[src/rtl/nq_bus_pkg.sv]
// Shared types for the external memory bus arbiter.
//   arb_state_e : arbiter FSM states
//   bus_req_t   : one master's request bundle {addr, re, we, lock, wdata}
//   ADDR_W_DEF / DATA_W_DEF : default bus widths
package nq_bus_pkg;

  localparam int ADDR_W_DEF = 24;
  localparam int DATA_W_DEF = 16;

  typedef enum logic [1:0] {
    ARB_IDLE = 2'd0,
    ARB_M0   = 2'd1,
    ARB_M1   = 2'd2
  } arb_state_e;

  typedef struct packed {
    logic [ADDR_W_DEF-1:0] addr;
    logic                  re;
    logic                  we;
    logic                  lock;
    logic [DATA_W_DEF-1:0] wdata;
  } bus_req_t;

  function automatic logic req_active(input bus_req_t r);
    return r.re | r.we;
  endfunction

endpackage

[src/rtl/arb_hold_counter.sv]
// Saturating up-counter measuring how long the current master has held the bus.
//   clk, rst_n  : clock, async active-low reset
//   i_clr       : synchronous clear (wins over enable)
//   i_en        : count one granted cycle
//   o_at_limit  : count has reached MAX_HOLD (stays there until cleared)
module arb_hold_counter #(
  parameter int MAX_HOLD = 16
) (
  input  logic clk,
  input  logic rst_n,
  input  logic i_clr,
  input  logic i_en,
  output logic o_at_limit
);

  localparam int CNT_W = $clog2(MAX_HOLD + 1);

  logic [CNT_W-1:0] r_cnt;
  logic             w_at_limit;

  assign w_at_limit = (r_cnt >= CNT_W'(MAX_HOLD));
  assign o_at_limit = w_at_limit;

  always_ff @(posedge clk or negedge rst_n) begin
    if (!rst_n) begin
      r_cnt <= '0;
    end else if (i_clr) begin
      r_cnt <= '0;
    end else if (i_en && !w_at_limit) begin
      r_cnt <= r_cnt + CNT_W'(1);
    end
  end

endmodule

[src/rtl/ext_bus_arbiter.sv]
// Two-master round-robin arbiter in front of the external memory interface.
// Master 0 is the CPU, master 1 a secondary bus master. A lock keeps the grant
// across transfers; the hold counter forces a locked master to yield to a
// waiting peer once it has held the bus MAX_HOLD cycles, but only between
// transfers.
//
// Ports:
//   clk, rst_n                       clock, async active-low reset
//   mK_addr_i/re_i/we_i/lock_i/wdata_i   master K request
//   mK_rdata_o, mK_needWait_o        master K response (0 / 1 when not granted)
//   bus_addr_o/re_o/we_o/wdata_o     to memory interface
//   bus_rdata_i, bus_needWait_i      from memory interface
//   grant_o                          one-hot grant {M1, M0}, 00 when idle
//
// state    | meaning
// ARB_IDLE | no grant; bus strobes 0; picks next master (one-cycle bubble)
// ARB_M0   | master 0 owns the bus
// ARB_M1   | master 1 owns the bus
module ext_bus_arbiter
  import nq_bus_pkg::*;
#(
  parameter int ADDR_W   = ADDR_W_DEF,
  parameter int DATA_W   = DATA_W_DEF,
  parameter int MAX_HOLD = 16
) (
  input  logic              clk,
  input  logic              rst_n,
  input  logic [ADDR_W-1:0] m0_addr_i,
  input  logic              m0_re_i,
  input  logic              m0_we_i,
  input  logic              m0_lock_i,
  input  logic [DATA_W-1:0] m0_wdata_i,
  output logic [DATA_W-1:0] m0_rdata_o,
  output logic              m0_needWait_o,
  input  logic [ADDR_W-1:0] m1_addr_i,
  input  logic              m1_re_i,
  input  logic              m1_we_i,
  input  logic              m1_lock_i,
  input  logic [DATA_W-1:0] m1_wdata_i,
  output logic [DATA_W-1:0] m1_rdata_o,
  output logic              m1_needWait_o,
  output logic [ADDR_W-1:0] bus_addr_o,
  output logic              bus_re_o,
  output logic              bus_we_o,
  output logic [DATA_W-1:0] bus_wdata_o,
  input  logic [DATA_W-1:0] bus_rdata_i,
  input  logic              bus_needWait_i,
  output logic [1:0]        grant_o
);

  arb_state_e r_state, w_state_nxt;
  logic       r_last_grant, w_last_grant_nxt;

  bus_req_t w_m0, w_m1, w_sel;
  logic     w_req0, w_req1;
  logic     w_sel_req, w_other_req;
  logic     w_in_flight, w_done, w_release;
  logic     w_hold_clr, w_at_limit;

  assign w_m0 = '{addr: ADDR_W_DEF'(m0_addr_i), re: m0_re_i, we: m0_we_i,
                  lock: m0_lock_i, wdata: DATA_W_DEF'(m0_wdata_i)};
  assign w_m1 = '{addr: ADDR_W_DEF'(m1_addr_i), re: m1_re_i, we: m1_we_i,
                  lock: m1_lock_i, wdata: DATA_W_DEF'(m1_wdata_i)};

  assign w_req0 = req_active(w_m0);
  assign w_req1 = req_active(w_m1);

  // w_sel is all-zero in IDLE, which also zeroes the bus outputs there.
  always_comb begin
    w_sel       = '0;
    w_other_req = 1'b0;
    case (r_state)
      ARB_M0: begin
        w_sel       = w_m0;
        w_other_req = w_req1;
      end
      ARB_M1: begin
        w_sel       = w_m1;
        w_other_req = w_req0;
      end
      default: ;
    endcase
  end

  assign w_sel_req   = req_active(w_sel);
  assign w_in_flight = w_sel_req & bus_needWait_i;
  assign w_done      = w_sel_req & ~bus_needWait_i;

  // Hold-limit release only between transfers so address/strobes never
  // change under a stalled access.
  assign w_release = (w_done & ~w_sel.lock)
                   | (~w_sel_req & ~w_sel.lock)
                   | (w_at_limit & w_other_req & ~w_in_flight);

  always_ff @(posedge clk or negedge rst_n) begin
    if (!rst_n) begin
      r_state      <= ARB_IDLE;
      r_last_grant <= 1'b1;  // M0 wins the first tie
    end else begin
      r_state      <= w_state_nxt;
      r_last_grant <= w_last_grant_nxt;
    end
  end

  always_comb begin
    w_state_nxt      = r_state;
    w_last_grant_nxt = r_last_grant;
    w_hold_clr       = 1'b0;
    case (r_state)
      ARB_IDLE: begin
        // On a tie the master that did not win last time is chosen.
        if (w_req0 && (!w_req1 || r_last_grant)) begin
          w_state_nxt      = ARB_M0;
          w_last_grant_nxt = 1'b0;
          w_hold_clr       = 1'b1;
        end else if (w_req1) begin
          w_state_nxt      = ARB_M1;
          w_last_grant_nxt = 1'b1;
          w_hold_clr       = 1'b1;
        end
      end
      ARB_M0, ARB_M1: begin
        if (w_release) w_state_nxt = ARB_IDLE;
      end
      default: w_state_nxt = ARB_IDLE;
    endcase
  end

  arb_hold_counter #(
    .MAX_HOLD(MAX_HOLD)
  ) u_hold (
    .clk       (clk),
    .rst_n     (rst_n),
    .i_clr     (w_hold_clr),
    .i_en      (r_state != ARB_IDLE),
    .o_at_limit(w_at_limit)
  );

  assign bus_addr_o  = ADDR_W'(w_sel.addr);
  assign bus_re_o    = w_sel.re;
  assign bus_we_o    = w_sel.we;
  assign bus_wdata_o = DATA_W'(w_sel.wdata);

  assign grant_o = {r_state == ARB_M1, r_state == ARB_M0};

  // Ungranted master sees a permanent wait, so it simply holds its strobes.
  assign m0_needWait_o = (r_state == ARB_M0) ? bus_needWait_i : 1'b1;
  assign m1_needWait_o = (r_state == ARB_M1) ? bus_needWait_i : 1'b1;
  assign m0_rdata_o    = (r_state == ARB_M0) ? bus_rdata_i : '0;
  assign m1_rdata_o    = (r_state == ARB_M1) ? bus_rdata_i : '0;

endmodule

[config.mk]
export PLATFORM = ihp-sg13g2
export DESIGN_NAME = ext_bus_arbiter
export DESIGN_NICKNAME = d
export VERILOG_FILES = /design/src/rtl/nq_bus_pkg.sv /design/src/rtl/arb_hold_counter.sv /design/src/rtl/ext_bus_arbiter.sv
export SDC_FILE = /design/constraint.sdc
export NUM_CORES = 1
export LEC_CHECK = 0
export ABC_AREA = 1
export BUFFER_PORTS_ARGS = -buffer_cell sg13g2_buf_2
export CORE_ASPECT_RATIO = 0.7
export CORE_MARGIN = 25
export CORE_UTILIZATION = 35
export DETAILED_ROUTE_END_ITERATION = 7
export PLACE_DENSITY = 0.81
export SYNTH_ARGS = -nofsm -noshare
export SYNTH_HDL_FRONTEND = slang
export SYNTH_SLANG_ARGS = --single-unit
[constraint.sdc]
create_clock -name clk -period 1.2 [get_ports clk]
set_clock_uncertainty 0.1 [all_clocks]
set_input_delay 0.36 -clock clk [delete_from_list [all_inputs] [get_ports clk]]
set_output_delay 0.36 -clock clk [all_outputs]
set_load 0.05 [all_outputs]
==> results of run 1 <==
where the power goes:
group | switching [mW] | internal, mW
logic | 3.19 | 2.42
registers | 0.0552 | 0.510
clock network | 0.0711 | 0.101
total | 3.32 | 3.03
cell families (layout without fill, tap and decap cells):
family,after synthesis,after routing
AO/OA/AOI/OAI,47,47
flip-flops,8,8
buffers and inverters,83,308
AND/OR/NAND/NOR,114,114
final cells by class:
class | instances | area (sq um) | area share
Clock buffer | 4 | 50.8 | 0.00899
Timing Repair Buffer | 233 | 3220 | 0.570
Sequential cell | 8 | 396 | 0.0700
Multi-Input combinational cell | 161 | 1570 | 0.279
Inverter | 71 | 408 | 0.0722
critical path, stage by stage (launching register included):
cell      delay [ns]
dfrbpq_2        0.20
inv_4           0.03
nand2_2         0.09
buf_4           0.13
buf_8           0.09
o21ai_1         0.21
buf_4           0.21
path summary, 6_finish.rpt:
kind / from / endpoint / slack, ns / depth (start not counted)
max: r_state[1] / bus_wdata_o[8] / -0.40 / 6
min: u_hold.r_cnt[3] / u_hold.r_cnt[4] / 0.23 / 2
max reg2reg: r_state[1] / r_state[1] / -0.07 / 13
min reg2reg: u_hold.r_cnt[3] / u_hold.r_cnt[4] / 0.23 / 2
max in group asynchronous: rst_n / r_state[0] / 0.61 / 1
min in group asynchronous: rst_n / u_hold.r_cnt[4] / 0.37 / 1
synthesized netlist by cell type:
cell,count
nand2_1,57
buf_1,3
buf_4,3
a22oi_1,1
nand3_1,1
nor2_2,5
nand2b_1,1
inv_2,6
inv_1,64
buf_8,1
a21oi_2,1
nor2b_2,1
buf_2,5
nor2_1,41
nor3_2,1
nand2_2,6
a21oi_1,1
nor2b_1,1
o21ai_1,44
inv_4,1
dfrbpq_1,8
sequential cells by signal, summed over array words and instances, names as in the netlist:
register / flops
u_hold.r_cnt: 5
r_state: 2
r_last_grant: 1
metal layers:
| layer | part of all wire | up-vias | GRT usage |
|---|---|---|---|
| Metal1 | - | 1191 | - |
| Metal2 | 0.52 | 1263 | 0.283 |
| Metal3 | 0.40 | 179 | 0.151 |
| Metal4 | 0.081 | 5 | 0 |
| Metal5 | 0.0031 | - | 0 |
repair_timing:
action / CTS / global route
resized for setup: 117 / 78
endpoints found under the setup margin: 78 / 80
setup buffers: 7 / 14
pin swaps: 2 / 9
stage by stage:
stage / utilization / worst slack (ns) / instance area [sq um] / TNS, ns / total power [mW]
2_1_floorplan: - / -0.160 / 2380 / -6.29 / 3.14
3_3_place_gp: 0.695 / -0.0313 / 4250 / -0.792 / 4.40
3_5_place_dp: 0.695 / -0.0881 / 4250 / -1.58 / 4.45
4_1_cts: 0.826 / -0.221 / 5040 / -13.75 / 5.42
5_1_grt: 0.926 / -0.447 / 5650 / -20.23 / 6.57
6_report: 0.926 / -0.398 / 5650 / -16.26 / 6.35
==> impl_metrics.ini, run 1 <==
[status]
outcome = finished, violations left
violations = setup timing

[die]
num_tap_cells = 0
ioPinCount = 183
die_w_um = 146
rows = 17
fp.coreArea_sq_mm = 0.00611
dieArea_sq_mm = 0.0171
die_h_um = 117
initial_core_util = 0.368

[job]
max-cap-violations = 0

[logic_synthesis]
synth.ff_latch_count = 8
synth_seq_area_share = 0.174
yosysWarnings = 1
netlist_area_sq_mm = 0.00225
synth_comb_area_leader = simple AND/OR/NAND/NOR gates
synth-simple-area-share = 0.394
syn-num-nets = 357
synthCells = 252
synth-xor-area-share = 0
synthTopCellsByArea = nand2_1, o21ai_1, dfrbpq_1, inv_1, nor2_1
netlist.area_leader.share = 0.184
ys_types = 21
postSynthAreaPerCell_sq_um = 8.93
synth_top_area_cell = nand2_1
muxShareOfSynthArea = 0
synth_compound_gate_area_share = 0.193

[sta]
maxSlewHeadroom = 0.905
finalHoldWorstSlack_ns = 0.229
setup_viol = 80
drv_fanout = 0
fmax_mhz = 626
timing.final.ws_setup_ns = -0.398
tightest_slew_ns = 0.237
timing.final.crit_share = 1.33
final_max_slew_viol_count = 0
period_minus_slack_ns = 1.60
rsz0062_at_grt = yes
finalHoldViolCount = 0

[global_routing]
grt_pass1_wl_um = 19200
grt_max_degree = 9
grt_pass1_vias = 2312
antenna_found_initial = 0
overflow = 0
grt_usage = 0.105

[clocking]
cts_buffers = 3
clk_pin_slew_ns = 0.04
cts_hold_buffers = 0
tritoncts = built
ctsLongestPathBuffers = 2
clk_latency_ns = 0.17
cts_num_sinks = 8
htreeDepth = 1
root_buffer = buf_4

[worst_setup_path]
cp_max_fo = 8
startpoint_type = flip-flop
end_kind = output port
crit_type = reg2out
critPathRequiredTime_ns = 0.74
arrival_ns = 1.14

[cells_and_area]
final_common_cell = buf_2
fillerInstances = 123
drive_gt1_frac = 0.652
diodes = 0
layout_common_cells = buf_2, inv_1, buf_4
syn_to_final_growth_pct = 151
layout.nets = 583
layout.cells.non_filler = 477

[power]
p_leak_nw = 126
power.density_mw_per_mm2 = 1120
irDropWorstVdd_mv = 18.1

[detailed_routing]
drc = 0
avgRoutedWirePerCell_um = 34.2
metal3RoutedLength_um = 6520
via_count = 2638
firstDrtPassIters = 4
viasPerCell = 5.53
first_iter_violations = 283
ant_nets = 0
wl_metal2_um = 8400
finalWirelength_um = 16300
wl_metal4_um = 1320

[place]
dp.cells = 454
dp_hpwl_um = 10800
port_buffers = 182
gp_congestion = 0.630

[hold_path]
holdCritPathClass = reg2reg
No activity file was read; power rests on OpenSTA's default activity.
==> run 2, diff against run 1 <==
--- a/config.mk
+++ b/config.mk
@@ -6,12 +6,15 @@
 export NUM_CORES = 1
 export LEC_CHECK = 0
 export ABC_AREA = 1
+export ABC_CLOCK_PERIOD_IN_PS = 1200
 export BUFFER_PORTS_ARGS = -buffer_cell sg13g2_buf_2
+export CELL_PAD_IN_SITES_DETAIL_PLACEMENT = 0
+export CELL_PAD_IN_SITES_GLOBAL_PLACEMENT = 1
 export CORE_ASPECT_RATIO = 0.7
 export CORE_MARGIN = 25
-export CORE_UTILIZATION = 35
+export CORE_UTILIZATION = 21
 export DETAILED_ROUTE_END_ITERATION = 7
-export PLACE_DENSITY = 0.81
+export PLACE_DENSITY = 0.82
 export SYNTH_ARGS = -nofsm -noshare
 export SYNTH_HDL_FRONTEND = slang
 export SYNTH_SLANG_ARGS = --single-unit
==> impl_metrics.ini, run 2 (synthesized netlist as in run 1, its figures left out) <==
[global_routing]
overflow = 0
grtUsagemetal3 = 0.113
busiest_layer = Metal2
grt_usage = 0.0698
grt_max_degree = 9
metal2_usage = 0.175
antenna_found_initial = 0
grt_pass1_wl_um = 18200
global_route.usage.metal4 = 0
grt_pass1_vias = 2324

[cells_and_area]
diodes = 0
layout_common_cells = buf_2, inv_1, buf_8
largest_register_ffs = 5
layout.nets = 589
top_register = u_hold.r_cnt
top_regs = u_hold.r_cnt: 5 flops, r_state: 2 flops, r_last_grant: 1 flops
fillerInstances = 582
layout.cells.non_filler = 483
drive_gt1_frac = 0.625
syn_to_final_growth_pct = 159
final_common_cell = buf_2

[detailed_routing]
ant_nets = 0
avgRoutedWirePerCell_um = 27.2
first_iter_violations = 124
firstDrtPassIters = 4
finalWirelength_um = 13200
via_count = 2203
viasPerCell = 4.56
drc = 0

[status]
outcome = finished, violations left
violations = setup timing

[clocking]
tritoncts = built
root_buffer = buf_4
cts_buffers = 3
cts_num_sinks = 8
htreeDepth = 1
ctsLongestPathBuffers = 2
clk_latency_ns = 0.17
clk_pin_slew_ns = 0.04

[power]
irDropWorstVdd_mv = 12.4
power.density_mw_per_mm2 = 1100
p_leak_nw = 349
finalPower_mw = 6.41

[sta]
maxSlewHeadroom = 0.943
setup_viol = 80
rsz0062_at_grt = yes
timing.final.ws_setup_ns = -0.249
tightest_slew_ns = 0.143
period_minus_slack_ns = 1.45
final_max_slew_viol_count = 0
fmax_mhz = 690
timing.final.crit_share = 1.21
finalHoldWorstSlack_ns = 0.199
finalSetupTns_ns = -16.30
finalHoldViolCount = 0
drv_fanout = 0

[place]
gp_congestion = 0.606
place_ws_ns = -0.157
dp.cells = 461
port_buffers = 182
dp_hpwl_um = 10400

[die]
die_h_um = 137
fp.coreArea_sq_mm = 0.0102
dieArea_sq_mm = 0.0237
ioPinCount = 183
num_tap_cells = 0
die_w_um = 174
rows = 22
initial_core_util = 0.220

[worst_setup_path]
end_kind = output port
startpoint_type = flip-flop
r2r_setup_slack_ns = -0.02
crit_type = reg2out
arrival_ns = 0.99
cp_max_fo = 8
critPathRequiredTime_ns = 0.74

[hold_path]
holdCritPathClass = reg2reg

[job]
max-cap-violations = 0
==> run 2: path summary, 6_finish.rpt <==
check,startpoint,depth (start not counted),endpoint
worst max-delay path,r_state[0],8,m1_rdata_o[10]
worst min-delay path,u_hold.r_cnt[3],2,u_hold.r_cnt[4]
worst max register to register,r_state[0],13,r_state[1]
worst min register to register,u_hold.r_cnt[3],2,u_hold.r_cnt[4]
max in group asynchronous,rst_n,1,u_hold.r_cnt[2]
min in group asynchronous,rst_n,1,r_state[0]
==> run 2: repair_timing <==
action                     in CTS  in global routing
setup buffers                   7                 12
hold buffers                    0                  0
pin swaps                      10                 15
setup endpoints to repair      78                 82
gates cloned                    0                  0
resized for setup             162                 27
==> run 2: cell type report <==
class	instances	area, sq um	area share
Sequential cell	8	396	0.0678
Multi-Input combinational cell	161	1520	0.260
Clock buffer	4	50.8	0.00871
Timing Repair Buffer	239	3460	0.593
Inverter	71	408	0.0700
==> run 2: metal layers <==
| layer | wire length (um) | part of all wire |
|---|---|---|
| Metal2 | 7150 | 0.54 |
| Metal3 | 5830 | 0.44 |
| Metal4 | 178 | 0.014 |
| Metal5 | 0 | 0 |
==> run 2: where the power goes <==
| part | switching, mW | total [mW] | internal, mW |
|---|---|---|---|
| Combinational | 3.04 | 5.69 | 2.65 |
| Clock | 0.0641 | 0.165 | 0.101 |
| Sequential | 0.0446 | 0.555 | 0.511 |
| Total | 3.15 | 6.41 | 3.26 |
==> run 2: metrics by stage <==
stage / util / instance area, sq um
final: 0.571 / 5830
after CTS: 0.539 / 5510
after global placement: 0.421 / 4300
after global routing: 0.571 / 5830
after floorplan: - / 2380
after detailed placement: 0.422 / 4310
==> run 2: worst max-delay path: stages, from the launching register on <==
cell and delay (ns):
dfrbpq_2 0.20, buf_1 0.08, buf_8 0.08, inv_4 0.02, nand2_2 0.08, buf_8 0.10, buf_16 0.08, nor2_2 0.08
buf_8 0.11
==> run 3, diff against run 2 <==
--- a/config.mk
+++ b/config.mk
@@ -6,15 +6,17 @@
 export NUM_CORES = 1
 export LEC_CHECK = 0
 export ABC_AREA = 1
-export ABC_CLOCK_PERIOD_IN_PS = 1200
+export ABC_CLOCK_PERIOD_IN_PS = 1700
 export BUFFER_PORTS_ARGS = -buffer_cell sg13g2_buf_2
 export CELL_PAD_IN_SITES_DETAIL_PLACEMENT = 0
 export CELL_PAD_IN_SITES_GLOBAL_PLACEMENT = 1
 export CORE_ASPECT_RATIO = 0.7
 export CORE_MARGIN = 25
-export CORE_UTILIZATION = 21
+export CORE_UTILIZATION = 22
 export DETAILED_ROUTE_END_ITERATION = 7
-export PLACE_DENSITY = 0.82
+export PLACE_DENSITY = 0.86
+export SKIP_LAST_GASP = 1
+export SLEW_MARGIN = 20
 export SYNTH_ARGS = -nofsm -noshare
 export SYNTH_HDL_FRONTEND = slang
 export SYNTH_SLANG_ARGS = --single-unit
==> constraint.sdc (replaced) <==
create_clock -name clk -period 1.7 [get_ports clk]
set_clock_uncertainty 0.1 [all_clocks]
set_input_delay 0.51 -clock clk [delete_from_list [all_inputs] [get_ports clk]]
set_output_delay 0.51 -clock clk [all_outputs]
set_load 0.05 [all_outputs]
==> impl_metrics.ini, run 3 (synthesized netlist as in run 1, its figures left out) <==
[status]
outcome = complete, no violations

[cells_and_area]
fin_util = 0.429
final_common_cell = buf_2
syn_to_final_growth_pct = 81.6
layout.cells.non_filler = 447
top_register = u_hold.r_cnt
largest_register_ffs = 5
diodes = 0
drive_gt1_frac = 0.490
layout.nets = 554
top_regs = u_hold.r_cnt: 5 flops, r_state: 2 flops, r_last_grant: 1 flops
layout_common_cells = buf_2, inv_1, nand2_1

[clocking]
ctsLongestPathBuffers = 2
tritoncts = built
cts_num_sinks = 8
clk_pin_slew_ns = 0.03
clk_latency_ns = 0.16
root_buffer = buf_4
cts_buffers = 3
htreeDepth = 1

[worst_setup_path]
path_cells = nand2_2 > buf_4 > buf_4 > o21ai_1 > buf_2
cp_common_cell = buf_4
crit_type = reg2out
regToRegStartpoint = r_state[1]
slowest_stage = dfrbpq_2
arrival_ns = 1.01
startpoint_type = flip-flop
end_kind = output port
r2r_cells = 11
cpPeakStageDelay_ns = 0.23
cp_max_fo = 8
r2r-end = r_state[0]
r2r_setup_slack_ns = 0.59
path_buf_inv = 3
critPathRequiredTime_ns = 1.09
cp.depth = 5
critPathTopFamily = buffers and inverters

[sta]
tightest_slew_ns = 0.255
timing.final.crit_share = 0.953
fmax_mhz = 617
drv_fanout = 0
setup_viol = 0
finalSetupTns_ns = 0
finalHoldViolCount = 0
final_max_slew_viol_count = 0
period_minus_slack_ns = 1.62
maxSlewHeadroom = 0.898
timing.final.ws_setup_ns = 0.0793

[place]
place_ws_ns = 0.138
dp_hpwl_um = 10500
gp_congestion = 0.621
port_buffers = 182
dp.cells = 439

[die]
num_tap_cells = 0
dieArea_sq_mm = 0.0230
die_h_um = 135
fp.coreArea_sq_mm = 0.00953
initial_core_util = 0.236
ioPinCount = 183
die_w_um = 171
rows = 21

[hold_path]
hold_start = u_hold.r_cnt[3]
holdPathEnd = u_hold.r_cnt[4]
hold_depth = 2
holdCritPathClass = reg2reg

[global_routing]
overflow = 0
grt_pass1_vias = 2017
antenna_found_initial = 0
grt_max_degree = 9
grt_usage = 0.0625
grt_pass1_wl_um = 15500

[detailed_routing]
viasPerCell = 4.47
ant_nets = 0
finalWirelength_um = 11400
firstDrtPassIters = 4
drc = 0
first_iter_violations = 98
avgRoutedWirePerCell_um = 25.5
via_count = 1996

[job]
max-cap-violations = 0

[power]
finalPower_mw = 3.10
irDropWorstVdd_mv = 11.5
p_leak_nw = 361
power.density_mw_per_mm2 = 759
run 3: cell count changes in the layout (fill, tap and decap cells not counted), sizes merged:
cell	before	now
buf	243	207
run 3: worst max-delay path by stage:
stage                          start             end  slack, ns
final                     r_state[0]   bus_addr_o[9]       0.08
after global placement    r_state[0]   m0_rdata_o[1]       0.17
after floorplan           r_state[0]   bus_addr_o[0]       0.12
after global routing      r_state[0]   m0_rdata_o[8]     -0.002
after CTS                 r_state[1]  bus_addr_o[17]      -0.03
after detailed placement  r_state[0]   bus_addr_o[9]       0.14
run 3: layout make-up:
class	instances	area, sq um
clock buffers	3	43.5
fillers	657	5440
multi-input cells	161	1320
repair buffers	204	1920
inverters	71	403
flip-flops and latches	8	396
run 3: metal layers:
layer / track usage / wire length [um] / up-vias
Metal4: 0 / 103 / 0
Metal5: 0 / 0 / -
Metal1: - / - / 1126
Metal3: 0.112 / 5820 / 26
Metal2: 0.141 / 5480 / 844
run 3: report_power, final:
part / total, mW / internal [mW] / switching [mW]
combinational: 2.60 / 0.761 / 1.84
clock: 0.103 / 0.0643 / 0.0381
sequential: 0.400 / 0.361 / 0.0395
total: 3.10 / 1.19 / 1.91
run 3: worst register-to-register path: stages (launching register included):
cell and delay [ns]:
dfrbpq_2 0.21, inv_2 0.05, nor2_2 0.07, buf_8 0.10, buf_4 0.11, nand2_1 0.06, nand2_1 0.04, nand2_1 0.06
nand2_1 0.06, nand2_2 0.06, nand2_1 0.04, nand2_1 0.04
run 3: metrics by stage:
stage,hold slack (ns),cell area (sq um)
floorplan,0.176,2250
finish,0.196,4090
detailed placement,0.190,3910
CTS,0.200,3970
global placement,0.186,3910
global route,0.215,4090
run 3: what timing repair did:
action,in CTS,in global routing
setup buffers,1,4
resized for setup,2,17
pin swaps,1,2
endpoints found under the setup margin,32,53
hold buffers,0,0
